### config.mk
export PLATFORM = asap7
export DESIGN_NAME = core_regfile_loader
export DESIGN_NICKNAME = d
export VERILOG_FILES = /design/src/rtl/core_regfile_loader_pkg.sv /design/src/rtl/core_regfile_loader_port_demux.sv /design/src/rtl/core_regfile_loader.sv
export SDC_FILE = /design/constraint.sdc
export NUM_CORES = 1
export LEC_CHECK = 0
export BUFFER_PORTS_ARGS = -buffer_cell BUFx3_ASAP7_75t_R
export CORE_MARGIN = 1.5
export CORE_UTILIZATION = 55
export CORNER = BC
export CTS_BUF_LIST = BUFx2_ASAP7_75t_R BUFx4_ASAP7_75t_R BUFx8_ASAP7_75t_R
export DETAILED_ROUTE_END_ITERATION = 10
export PLACE_DENSITY = 0.8
export SKIP_CTS_REPAIR_TIMING = 1
export SLEW_MARGIN = 25
export SYNTH_ARGS = -nofsm -noshare
export SYNTH_HDL_FRONTEND = slang
export SYNTH_SLANG_ARGS = --single-unit
export TNS_END_PERCENT = 30
### constraint.sdc
# times in ps, capacitances in fF
create_clock -name clk -period 1071 [get_ports clk]
set_input_delay 214.2 -clock clk [delete_from_list [all_inputs] [get_ports clk]]
set_output_delay 214.2 -clock clk [all_outputs]
set_load 0.5 [all_outputs]
### src/rtl/core_regfile_loader_pkg.sv
// rtl/core_regfile_loader_pkg.sv - shared header layout, region and FSM encodings for the regfile loader
package core_regfile_loader_pkg;

  localparam int NUM_CORES      = 4;
  localparam int HDR_CORE_LSB   = 30;
  localparam int HDR_CORE_W     = 2;
  localparam int HDR_REGION_BIT = 29;
  localparam int HDR_BASE_LSB   = 12;
  localparam int HDR_BASE_W     = 12;
  localparam int HDR_LEN_LSB    = 0;
  localparam int HDR_LEN_W      = 12;

  typedef enum logic {
    REGION_INEX  = 1'b0,
    REGION_STATE = 1'b1
  } region_e;

  typedef enum logic [1:0] {
    HDR,
    PAY,
    STRT
  } state_e;

endpackage

### src/rtl/core_regfile_loader_port_demux.sv
// rtl/core_regfile_loader_port_demux.sv - registered 1-to-4 x 2-region write-port demux
module loader_port_demux
  import core_regfile_loader_pkg::*;
#(
  parameter int ADDR_W  = 12,
  parameter int INEX_W  = 32,
  parameter int STATE_W = 18
) (
  input  logic                                  clk,
  input  logic                                  rst,
  input  logic                                  we,
  input  logic [HDR_CORE_W-1:0]                 core,
  input  region_e                               region,
  input  logic [ADDR_W-1:0]                     addr,
  input  logic [INEX_W-1:0]                     data,
  output logic [NUM_CORES-1:0]                  inex_we,
  output logic [NUM_CORES-1:0][ADDR_W-1:0]      inex_addr,
  output logic [NUM_CORES-1:0][INEX_W-1:0]      inex_data,
  output logic [NUM_CORES-1:0]                  state_we,
  output logic [NUM_CORES-1:0][ADDR_W-1:0]      state_addr,
  output logic [NUM_CORES-1:0][STATE_W-1:0]     state_data
);

  // Address/data only load on a hit so idle ports keep their last value.
  always_ff @(posedge clk or posedge rst) begin
    if (rst) begin
      inex_we    <= '0;
      inex_addr  <= '0;
      inex_data  <= '0;
      state_we   <= '0;
      state_addr <= '0;
      state_data <= '0;
    end else begin
      for (int k = 0; k < NUM_CORES; k++) begin
        inex_we[k]  <= we && (core == HDR_CORE_W'(k)) && (region == REGION_INEX);
        state_we[k] <= we && (core == HDR_CORE_W'(k)) && (region == REGION_STATE);
        if (we && (core == HDR_CORE_W'(k)) && (region == REGION_INEX)) begin
          inex_addr[k] <= addr;
          inex_data[k] <= data;
        end
        if (we && (core == HDR_CORE_W'(k)) && (region == REGION_STATE)) begin
          state_addr[k] <= addr;
          state_data[k] <= data[STATE_W-1:0];
        end
      end
    end
  end

endmodule

### src/rtl/core_regfile_loader.sv
// rtl/core_regfile_loader.sv - host burst stream to per-core regfile write ports, with deferred start pulse
module core_regfile_loader
  import core_regfile_loader_pkg::*;
#(
  parameter int ADDR_W  = 12,
  parameter int INEX_W  = 32,
  parameter int STATE_W = 18,
  parameter int CNT_W   = 16
) (
  input  logic               clk,
  input  logic               rst,
  input  logic               s_valid,
  output logic               s_ready,
  input  logic [31:0]        s_data,
  input  logic               go,
  output logic               busy,
  output logic               is_start,
  output logic [CNT_W-1:0]   wr_count,
  output logic               ran_we_InexRecur_1,
  output logic               ran_we_InexRecur_2,
  output logic               ran_we_InexRecur_3,
  output logic               ran_we_InexRecur_4,
  output logic [ADDR_W-1:0]  ran_w_addr_InexRecur_1,
  output logic [ADDR_W-1:0]  ran_w_addr_InexRecur_2,
  output logic [ADDR_W-1:0]  ran_w_addr_InexRecur_3,
  output logic [ADDR_W-1:0]  ran_w_addr_InexRecur_4,
  output logic [INEX_W-1:0]  ran_w_data_InexRecur_1,
  output logic [INEX_W-1:0]  ran_w_data_InexRecur_2,
  output logic [INEX_W-1:0]  ran_w_data_InexRecur_3,
  output logic [INEX_W-1:0]  ran_w_data_InexRecur_4,
  output logic               ran_we_state_external_1,
  output logic               ran_we_state_external_2,
  output logic               ran_we_state_external_3,
  output logic               ran_we_state_external_4,
  output logic [ADDR_W-1:0]  ran_w_addr_state_external_1,
  output logic [ADDR_W-1:0]  ran_w_addr_state_external_2,
  output logic [ADDR_W-1:0]  ran_w_addr_state_external_3,
  output logic [ADDR_W-1:0]  ran_w_addr_state_external_4,
  output logic [STATE_W-1:0] ran_w_data_state_external_1,
  output logic [STATE_W-1:0] ran_w_data_state_external_2,
  output logic [STATE_W-1:0] ran_w_data_state_external_3,
  output logic [STATE_W-1:0] ran_w_data_state_external_4
);

  state_e                 state_q, state_d;
  logic [HDR_CORE_W-1:0]  core_q, core_d;
  region_e                region_q, region_d;
  logic [ADDR_W-1:0]      addr_q, addr_d;
  logic [HDR_LEN_W-1:0]   rem_q, rem_d;
  logic                   pend_q, pend_d;
  logic [CNT_W-1:0]       cnt_q, cnt_d;
  logic                   hs;
  logic                   wr_we;
  logic                   unused_hdr_bits;

  assign unused_hdr_bits = ^s_data[28:24];
  assign s_ready  = (state_q != STRT);
  assign hs       = s_valid && s_ready;
  assign is_start = (state_q == STRT);
  assign busy     = (state_q != HDR) || pend_q;
  assign wr_count = cnt_q;

  always_ff @(posedge clk or posedge rst) begin
    if (rst) begin
      state_q  <= HDR;
      core_q   <= '0;
      region_q <= REGION_INEX;
      addr_q   <= '0;
      rem_q    <= '0;
      pend_q   <= 1'b0;
      cnt_q    <= '0;
    end else begin
      state_q  <= state_d;
      core_q   <= core_d;
      region_q <= region_d;
      addr_q   <= addr_d;
      rem_q    <= rem_d;
      pend_q   <= pend_d;
      cnt_q    <= cnt_d;
    end
  end

  always_comb begin
    state_d  = state_q;
    core_d   = core_q;
    region_d = region_q;
    addr_d   = addr_q;
    rem_d    = rem_q;
    pend_d   = pend_q;
    cnt_d    = cnt_q;
    wr_we    = 1'b0;
    case (state_q)
      HDR: begin
        if (hs) begin
          core_d   = s_data[HDR_CORE_LSB +: HDR_CORE_W];
          region_d = region_e'(s_data[HDR_REGION_BIT]);
          addr_d   = ADDR_W'(s_data[HDR_BASE_LSB +: HDR_BASE_W]);
          rem_d    = s_data[HDR_LEN_LSB +: HDR_LEN_W];
          state_d  = PAY;
          if (go) pend_d = 1'b1;
        end else if (go) begin
          state_d = STRT;
        end
      end
      PAY: begin
        if (go) pend_d = 1'b1;
        if (hs) begin
          wr_we  = 1'b1;
          addr_d = addr_q + 1'b1;
          if (cnt_q != '1) cnt_d = cnt_q + 1'b1;
          // A go arriving with the final word still counts toward this start.
          if (rem_q == '0) state_d = (pend_q || go) ? STRT : HDR;
          else             rem_d   = rem_q - 1'b1;
        end
      end
      STRT: begin
        pend_d  = 1'b0;
        state_d = HDR;
      end
      default: state_d = HDR;
    endcase
  end

  logic [NUM_CORES-1:0]              inex_we, state_we;
  logic [NUM_CORES-1:0][ADDR_W-1:0]  inex_addr, state_addr;
  logic [NUM_CORES-1:0][INEX_W-1:0]  inex_data;
  logic [NUM_CORES-1:0][STATE_W-1:0] state_data;

  loader_port_demux #(
    .ADDR_W  (ADDR_W),
    .INEX_W  (INEX_W),
    .STATE_W (STATE_W)
  ) u_demux (
    .clk        (clk),
    .rst        (rst),
    .we         (wr_we),
    .core       (core_q),
    .region     (region_q),
    .addr       (addr_q),
    .data       (INEX_W'(s_data)),
    .inex_we    (inex_we),
    .inex_addr  (inex_addr),
    .inex_data  (inex_data),
    .state_we   (state_we),
    .state_addr (state_addr),
    .state_data (state_data)
  );

  assign ran_we_InexRecur_1          = inex_we[0];
  assign ran_we_InexRecur_2          = inex_we[1];
  assign ran_we_InexRecur_3          = inex_we[2];
  assign ran_we_InexRecur_4          = inex_we[3];
  assign ran_w_addr_InexRecur_1      = inex_addr[0];
  assign ran_w_addr_InexRecur_2      = inex_addr[1];
  assign ran_w_addr_InexRecur_3      = inex_addr[2];
  assign ran_w_addr_InexRecur_4      = inex_addr[3];
  assign ran_w_data_InexRecur_1      = inex_data[0];
  assign ran_w_data_InexRecur_2      = inex_data[1];
  assign ran_w_data_InexRecur_3      = inex_data[2];
  assign ran_w_data_InexRecur_4      = inex_data[3];
  assign ran_we_state_external_1     = state_we[0];
  assign ran_we_state_external_2     = state_we[1];
  assign ran_we_state_external_3     = state_we[2];
  assign ran_we_state_external_4     = state_we[3];
  assign ran_w_addr_state_external_1 = state_addr[0];
  assign ran_w_addr_state_external_2 = state_addr[1];
  assign ran_w_addr_state_external_3 = state_addr[2];
  assign ran_w_addr_state_external_4 = state_addr[3];
  assign ran_w_data_state_external_1 = state_data[0];
  assign ran_w_data_state_external_2 = state_data[1];
  assign ran_w_data_state_external_3 = state_data[2];
  assign ran_w_data_state_external_4 = state_data[3];

endmodule

# After elaboration in Yosys (flattened, before gate mapping)
# Index checks and enable logic that the tools add are counted.
# word_totals
input_bits	36
word_cells	86
ff_bits	350
# classes
mux	18
reduce_logical	27
eq_ne	12
n_addsub	3
bitwise_logic	1
# op_table
operator	count
two-way mux 12 bit	5
one-hot mux 12 bit (2 select lines)	2
adder 16 x 1 -> 16 bit (second input constant)	1
inequality test 16 bit (second input constant)	1
logical AND 1 bit	13
adder 12 x 1 -> 12 bit (second input constant)	1
zero test 12 bit	1
subtractor 12 x 1 -> 12 bit (second input constant)	1
two-way mux 2 bit	5
inequality test 2 bit (second input constant)	5
AND reduction 3 bit	3
== test 2 bit (second input constant)	3
== test 2 x 1 -> 1 bit (second input constant)	2
zero test 2 bit	2
two-way mux 1 bit	4
one-hot mux 2 bit (2 select lines)	1
AND reduction 2 bit	2
AND reduction 4 bit	1
nonzero test 2 bit	2
inequality test 3 bit (second input constant)	1
one-hot mux 1 bit (3 select lines)	1
nonzero test 3 bit	1
logical OR 1 bit	2
inverter 1 bit	1

# Depth between registers and ports, before layout
# Gate-level depths: netlist of the first run.
# depth
word_depth	6
ltp_mapped	7
depth_no_buf	5

# By module
# A second synthesis of the first run with hierarchy kept.
# unflattened
cells_unflattened	1636
hier_area_um2	241.241
# modules_own_cells
module	seq_area_each_um2	area_each_um2	cells_per_inst	n_inst
loader_port_demux	115.240	201.364	1346	1
core_regfile_loader	17.438	39.876	290	1

# Worst setup path after synthesis of the first run
# Ideal clock, no wire load.
# synth_path
path_kind	input -> register
startpoint	input port s_valid
endpoint	register u_demux.state_addr[24] in the netlist's numbering
n_path_buf	3
arrival_ps	336.8
setup_slack_ps	719.5
t_required_ps	1056.3
cell_stages	7
setup_ps	14.7
path_cell_list	NAND2x2 BUFx6f OR5x1 BUFx3 BUFx3 NAND2x1 OA21x2
# synth_between
elab_chain_cells	5
# synth_rtl
element	line_no	rtl
from (decl)	core_regfile_loader.sv:12	input logic s_valid,
logical AND 1 bit	core_regfile_loader.sv:58	assign hs = s_valid && s_ready;
two-way mux 1 bit	core_regfile_loader.sv:107	if (hs) begin
two-way mux 1 bit	core_regfile_loader.sv:92	case (state_q)
logical AND 1 bit (2 in series)	core_regfile_loader_port_demux.sv:41	if (we && (core == HDR_CORE_W'(k)) && (region == REGION_STATE)) begin
to (signal, indexed assignment)	core_regfile_loader_port_demux.sv:42	state_addr[k] <= addr;
to (decl)	core_regfile_loader_port_demux.sv:20	output logic [NUM_CORES-1:0][ADDR_W-1:0] state_addr,
# Every way passes these cells.
# A chain may end at the register's enable or synchronous reset.

# Worst setup path after layout of the first run
# layout_path
startpoint	register state_q[1]
endpoint	output port is_start
# layout_between
elab_chain_cells	1
# layout_rtl
element	line_no	rtl
from (decl)	core_regfile_loader.sv:45	state_e state_q, state_d;
from (signal assigned)	core_regfile_loader.sv:73	state_q <= state_d;
== test 2 bit	core_regfile_loader.sv:59	assign is_start = (state_q == STRT);
to (decl)	core_regfile_loader.sv:17	output logic is_start,
# Every way passes these cells.

==> impl_metrics.toml, run 1 <==
[critical_path]
required_ps = 857
worstPathArrival_ps = 274
critPathKind = "reg2out"
end_kind = "primary output"
cp_max_fo = 22
startpoint_type = "flop"

[finish]
num-fill-cells = 2195
mostFrequentLayoutCells = "BUFx3 (364), INVx1 (354), DFFASRHQNx1 (350), TIEHIx1 (350), OA21x2 (289)"
area_growth_pct = 23.2
layout_commonest_cell = "BUFx3"
finalInstanceArea_um2 = 293
antennaDiodeCount = 0
fin_cells = 2462
multi_input_area_um2 = 80.5
final_core_util = 0.688
drive_gt1_frac = 0.406
register_area_um2 = 133
nets = 2320

[floorplan]
die_y_um = 23.8
rows = 76
core_um2 = 426
initial_utilization = 0.558
ios = 359
die_w_um = 23.8
dieArea_um2 = 566

[detailed_routing]
drc = 0
dr.pass1.iters = 7
ant_nets = 0
drt_iter0_drc = 483
dr_wl_m3_um = 2890
route.m4.wl_um = 936
routed_wirelength_um = 6090
wl_m2_um = 1980
wl_per_cell_um = 2.47
vias_per_cell = 6.99
via_count = 17219

[sta]
rsz0062_at_grt = "no"
fin_crit_sh = 0.456
tns_ps = 0
slew_headroom = 0.291
worst_slew_pin_slew_ps = 227
setup_slack_ps = 583
final_max_slew_viol_count = 0
setup_viol = 0
hold_ws_ps = 47.2
fmax_mhz = 2050
hold_viol = 0
min_period_ps = 488
skew_ps = 5.83

[global_route]
grt_max_degree = 115
grt_pass1_wl_um = 8970
grt.total_usage = 0.127
grt_overflow_total = 0
grt_pass1_vias = 15266

[run_status]
status = "finished clean"

[placed_design]
place_ws_ps = 515
dpl_cell_area_um2 = 281
dp.cells = 2390
dp_hpwl_um = 4370
gp_congestion = 0.574
port-buffer-count = 358

[synthesis]
synth_area_per_cell_um2 = 0.147
async_flop_share = 1.00
seq_area_frac_synth = 0.559
yosys_register_bits = 350
yosysUniqueCellTypes = 43
syn_area_um2 = 238
synth-main-ff-cell = "DFFASRHQNx1"
netlist_instances = 1616
yosys_warnings = 1

[flow_run]
max-cap-violations = 0

[power_and_ir_drop]
leakage_nw = 152
p_total_mw = 2.35
peakVddDrop_mv = 2.61
p_per_area_nw_per_um2 = 8040

[clock_tree]
cts_buffers = 40
cts_tree = "built"
clockBufferDepth = 3
cts_root_buf = "BUFx4"
cts_htree_levels = 2
clk_pin_slew_ps = 11
clk_latency_ps = 75
cts.sinks = 350

[worst_hold_path]
hold_path_class = "reg2reg"
-- worst paths after layout --
path                              from                    end  slack [ps]  depth (start not counted)
min in group asynchronous          rst    u_demux.state_we[0]         158                          2
min reg2reg                wr_count[4]            wr_count[4]          47                          1
max reg2reg                 state_q[1]  u_demux.inex_addr[44]         620                          5
min                        wr_count[4]            wr_count[4]          47                          1
max in group asynchronous          rst  u_demux.inex_data[81]         730                          4
max                         state_q[1]               is_start         583                          4
-- cells by family (layout without fill, tap and decap cells) --
group / after synthesis / count (layout) / share of synthesized area
buffers and inverters: 455 / 800 / 0.103
and+or+nand+nor: 419 / 419 / 0.160
AOI/OAI and AO/OA: 382 / 382 / 0.173
DFF: 350 / 350 / 0.559
xor gates and xnor gates: 9 / 9 / 0.00620
other: 1 / 350 / 0.000184
-- power breakdown --
group | switching, mW | leakage, nW | internal, mW
logic | 0.395 | 101 | 0.585
clock network | 0.171 | 8.65 | 0.238
registers | 0.128 | 42.2 | 0.838
total | 0.694 | 152 | 1.66
-- cell usage after synthesis, types with 16 or more instances --
master	count	area share
OR3x1	16	0.0059
NAND2x1	151	0.056
AND2x2	30	0.011
INVx1	355	0.065
NOR2x1	16	0.0059
OA21x2	289	0.12
BUFx3	25	0.0092
AOI21x1	24	0.012
AO21x1	21	0.0077
DFFASRHQNx1	350	0.56
BUFx2	48	0.015
OR2x2	147	0.054
AND3x1	19	0.0070
-- layout make-up --
cell class | instances | area share
flip-flops and latches | 350 | 0.453
multi-input cells | 810 | 0.275
repair buffers | 370 | 0.114
inverters | 362 | 0.0548
tie cells | 350 | 0.0523
clock buffers | 67 | 0.0350
well taps | 152 | 0.0151
clock inverters | 1 | 0.000199
-- worst max-delay path: stages (launching register included) --
cell and delay, ps:
DFFASRHQNx1 95, INVx1 51, NAND2x1 29, INVx1 9
BUFx3 13
-- layer usage --
| layer | up-vias | share of wire | track usage |
|---|---|---|---|
| M1 | 5970 | - | - |
| M2 | 9416 | 0.33 | 0.297 |
| M3 | 1541 | 0.47 | 0.252 |
| M4 | 292 | 0.15 | 0.0456 |
| M5 | 0 | 0.046 | 0.0319 |
| M6 | 0 | 0 | 0 |
| M7 | - | 0 | 0 |
-- registers in the layout, summed over array words and instances, names as in the netlist --
name,count
u_demux.state_addr,48
u_demux.inex_addr,48
u_demux.state_we,4
core_q,2
rem_q,12
pend_q,1
u_demux.state_data,72
region_q,1
addr_q,12
u_demux.inex_we,4
wr_count,16
u_demux.inex_data,128
state_q,2
Power figures use the tool's default switching activity.
==> inputs of run 2 (changes only) <==
==> constraint.sdc (replaced) <==
# times in ps, capacitances in fF
create_clock -name clk -period 465 [get_ports clk]
set_input_delay 93 -clock clk [delete_from_list [all_inputs] [get_ports clk]]
set_output_delay 93 -clock clk [all_outputs]
set_load 0.5 [all_outputs]
==> run 2 against run 1 <==
  * Count of clock-buffer cells in the layout down 3
  * Worst setup slack worse by 440 ps
  * First-iteration DRC count up 11%
  * Final area down 0.26%
  * Non-clock buffer count up 10
  * Total power up 130%
  * Highest routed layer is now M7
==> impl_metrics.toml, run 2 (same netlist as run 1, synthesis figures left out) <==
[global_route]
grt.m3_usage = 0.250
grt_overflow_total = 0
grt.total_usage = 0.125
gr-max-usage-layer = "M2"
grt_pass1_wl_um = 8900
use_m4 = 0.0505
grt_pass1_vias = 15295
grt_max_degree = 113
use_m2 = 0.285

[finish]
layout_commonest_cell = "BUFx3"
regMostFlops = "u_demux.inex_data"
finalInstanceArea_um2 = 292
mostFrequentLayoutCells = "BUFx3 (374), INVx1 (354), DFFASRHQNx1 (350), TIEHIx1 (350), OA21x2 (289)"
fin_cells = 2470
num-fill-cells = 2207
nets = 2330
final_core_util = 0.686
antennaDiodeCount = 0
largest_register_ffs = 128
area_growth_pct = 22.9
largestRegisters = "u_demux.inex_data: 128 flops, u_demux.state_data: 72 flops"
drive_gt1_frac = 0.408

[detailed_routing]
via_count = 17325
drt_iter0_drc = 534
drc = 0
ant_nets = 0
dr.pass1.iters = 4
wl_per_cell_um = 2.43
routed_wirelength_um = 6010
vias_per_cell = 7.01

[critical_path]
crit_cells = 4
end_kind = "primary output"
path_cells = "BUFx3, NAND2x1, INVx1, BUFx3"
worstPathArrival_ps = 231
r2r-end = "u_demux.state_addr[23]"
critPathTopFamily = "buffers and inverters"
slowest_delay_ps = 53
startpoint_type = "flop"
path_common_cell = "BUFx3"
reg2reg_from = "state_q[1]"
path_buf_inv = 3
reg2reg_slack_ps = 141
r2r.worst_path.cells = 7
critPathKind = "reg2out"
cp_max_fo = 39
crit_path_top_delay_cell = "DFFASRHQNx1"
required_ps = 372

[power_and_ir_drop]
p_total_mw = 5.33
peakVddDrop_mv = 6.65
p_per_area_nw_per_um2 = 18300
leakage_nw = 152

[clock_tree]
clk_latency_ps = 74
cts.sinks = 350
cts_buffers = 40
clk_pin_slew_ps = 12
cts_htree_levels = 2
cts_tree = "built"
cts_root_buf = "BUFx4"
clockBufferDepth = 3

[floorplan]
core_um2 = 426
initial_utilization = 0.558
rows = 76
die_w_um = 23.8
ios = 359
die_y_um = 23.8
dieArea_um2 = 566

[sta]
slew_headroom = 0.443
setup_viol = 0
skew_ps = 5.38
rsz0062_at_grt = "no"
fmax_mhz = 3080
min_period_ps = 324
fin_crit_sh = 0.698
hold_ws_ps = 25.0
tns_ps = 0
final_max_slew_viol_count = 0
setup_slack_ps = 141
worst_slew_pin_slew_ps = 178
hold_viol = 0

[run_status]
status = "finished clean"

[worst_hold_path]
hold_path_class = "in2async"

[placed_design]
place_ws_ps = 127
port-buffer-count = 358
dp_hpwl_um = 4400
dp.cells = 2403
gp_congestion = 0.579
dpl_cell_area_um2 = 282

[flow_run]
max-cap-violations = 0
==> run 2: layer usage <==
layer,share of wire,routed length [um]
M4,0.15,901
M6,0,0
M3,0.48,2860
M7,0.0012,7
M5,0.046,276
M2,0.33,1970
==> run 2: final cells by class <==
class	count	area [um2]	area share
Clock buffer	64	9.00	0.0308
Tap cell	152	4.43	0.0152
Tie cell	350	15.3	0.0525
Timing Repair Buffer	380	33.8	0.116
Clock inverter	2	0.131	0.000450
Inverter	362	16.1	0.0551
Sequential cell	350	133	0.455
Multi-Input combinational cell	810	80.5	0.276
==> run 2: worst register-to-register path: stages, from the launching register on <==
cell and delay (ps):
DFFASRHQNx1 39, BUFx3 29, NAND2x2 36, OR5x1 52, INVx1 56, BUFx6f 33, NAND2x1 46, OA21x2 18
==> run 2: power breakdown <==
part	internal, mW	total (mW)	switching [mW]
clock network	0.472	0.862	0.390
logic	1.34	2.25	0.908
registers	1.93	2.23	0.296
==> run 2: worst max path at each step <==
stage | start | end | slack [ps]
floorplan | rst | addr_q[0] | 40
global placement | s_valid | u_demux.state_addr[13] | 133
detailed placement | s_valid | u_demux.state_addr[16] | 127
CTS | state_q[0] | is_start | 141
global route | state_q[0] | is_start | 128
finish | state_q[0] | is_start | 141
==> inputs of run 3 (changes only) <==
--- a/config.mk
+++ b/config.mk
@@ -7,7 +7,7 @@
 export LEC_CHECK = 0
 export BUFFER_PORTS_ARGS = -buffer_cell BUFx3_ASAP7_75t_R
 export CORE_MARGIN = 1.5
-export CORE_UTILIZATION = 55
+export CORE_UTILIZATION = 52
 export CORNER = BC
 export CTS_BUF_LIST = BUFx2_ASAP7_75t_R BUFx4_ASAP7_75t_R BUFx8_ASAP7_75t_R
 export DETAILED_ROUTE_END_ITERATION = 10
==> constraint.sdc (replaced) <==
# times in ps, capacitances in fF
create_clock -name clk -period 290 [get_ports clk]
set_input_delay 58 -clock clk [delete_from_list [all_inputs] [get_ports clk]]
set_output_delay 58 -clock clk [all_outputs]
set_load 0.5 [all_outputs]
==> run 3 against run 2 <==
  * Flip-flop and latch count stayed put
  * Routed wire length is 2.7% higher
  * Via count is 0.79% higher
  * Sequential share of layout area is 0.48 points lower
  * Global-route usage is 0.24 points lower
  * Critical path type unchanged
  * Largest power group unchanged
  * Highest routed layer is now M5
==> impl_metrics.toml, run 3 (same netlist as run 1, synthesis figures left out) <==
[run_status]
status = "finished clean"

[placed_design]
place_ws_ps = 30.7
port-buffer-count = 358
gp_congestion = 0.600
dp_hpwl_um = 4570

[floorplan]
initial_utilization = 0.529
rows = 78
die_y_um = 24.4
core_um2 = 449
die_w_um = 24.4
ios = 359
dieArea_um2 = 594

[detailed_routing]
wl_m2_um = 2010
ant_nets = 0
drc = 0
via_count = 17462
routed_wirelength_um = 6180
route.m4.wl_um = 897
dr_wl_m3_um = 2950
drt_iter0_drc = 401
dr.pass1.iters = 4
routed.top_layer = "M5"
vias_per_cell = 6.99
wl_per_cell_um = 2.47

[finish]
regMostFlops = "u_demux.inex_data"
largest_register_ffs = 128
largestRegisters = "u_demux.inex_data: 128 flops, u_demux.state_data: 72 flops"
mostFrequentLayoutCells = "BUFx3 (383), INVx1 (354), DFFASRHQNx1 (350), TIEHIx1 (350), OA21x2 (289)"
antennaDiodeCount = 0
drive_gt1_frac = 0.414
layout_commonest_cell = "BUFx3"
nets = 2347
area_growth_pct = 24.2

[power_and_ir_drop]
peakVddDrop_mv = 12.5
p_per_area_nw_per_um2 = 29500
leakage_nw = 155

[critical_path]
reg2reg_slack_ps = 45
r2r.worst_path.cells = 5
worstPathArrival_ps = 221
required_ps = 232
cp_max_fo = 21
reg2reg_from = "state_q[0]"
end_kind = "primary output"
critPathKind = "reg2out"
r2r-end = "rem_q[4]"
startpoint_type = "flop"

[global_route]
grt_max_degree = 67
grt_overflow_total = 0
grt_pass1_wl_um = 9150
grt_pass1_vias = 15657
grt.total_usage = 0.123

[clock_tree]
cts_root_buf = "BUFx8"
cts_htree_levels = 2
cts_tree = "built"
clk_pin_slew_ps = 12
cts_buffers = 41
clockBufferDepth = 3
clk_latency_ps = 64
cts.sinks = 350

[sta]
fmax_mhz = 3590
tns_ps = 0
slew_headroom = 0.601
skew_ps = 4.16
setup_viol = 0
rsz0062_at_grt = "no"
hold_ws_ps = 9.21
fin_crit_sh = 0.962
min_period_ps = 279
worst_slew_pin_slew_ps = 128
hold_viol = 0
setup_slack_ps = 11.1
final_max_slew_viol_count = 0

[worst_hold_path]
hold_path_class = "in2async"

[flow_run]
max-cap-violations = 0
-- run 3: cell types whose count changed in the layout (fill, tap and decap cells not counted) --
cell / delta
INVx8: +1
INVx3: +1
BUFx4: -5
BUFx16f: -1
INVx2: +7
INVx6: -1
CKINVDCx6p67: +1
BUFx6f: +7
BUFx8: +8
BUFx2: -3
BUFx3: +9
-- run 3: layer usage --
metal | track usage | up-vias
M7 | 0 | -
M6 | 0 | 0
M5 | 0.0338 | 0
M4 | 0.0441 | 276
M3 | 0.247 | 1479
M2 | 0.280 | 9678
M1 | - | 6029
-- run 3: critical path: stages, from the launching register on --
cell and delay [ps]:
DFFASRHQNx1 48, BUFx3 30, INVx1 30, NAND2x1 24
INVx1 8, BUFx3 13
-- run 3: power breakdown --
part	total, mW	switching, mW	internal [mW]
Combinational	3.65	1.49	2.16
Sequential	3.55	0.453	3.09
Clock	1.50	0.663	0.836
-- run 3: worst max path at each step --
stage                    start                    end  slack, ps  depth (start not counted)
finish              state_q[1]               is_start         11                          5
CTS                 state_q[1]               is_start         10                          5
detailed placement     s_valid  u_demux.inex_data[41]         31                          6
floorplan                  rst              addr_q[0]         14                          1
global placement       s_valid  u_demux.inex_data[51]         34                          6
global route        state_q[1]               is_start        0.4                          5
-- run 3: per-stage QoR --
| step | total power, mW | area, um2 | utilization | std cells |
|---|---|---|---|---|
| floorplan | 5.67 | 253 | - | 1965 |
| global placement | 7.19 | 284 | 0.633 | 2423 |
| detailed placement | 7.24 | 284 | 0.633 | 2423 |
| CTS | 8.73 | 295 | 0.657 | 2497 |
| global route | 8.98 | 295 | 0.657 | 2498 |
| finish | 8.70 | 295 | 0.657 | 2498 |
-- run 3: area by class of cell --
type                    instances  area, um2
repair buffers                396       35.3
clock inverters                11      0.962
tie cells                     350       15.3
well taps                     156       4.55
clock buffers                  63       9.59
inverters                     362       16.1
flip-flops and latches        350        133
fillers                      2394        154
multi-input cells             810       80.5
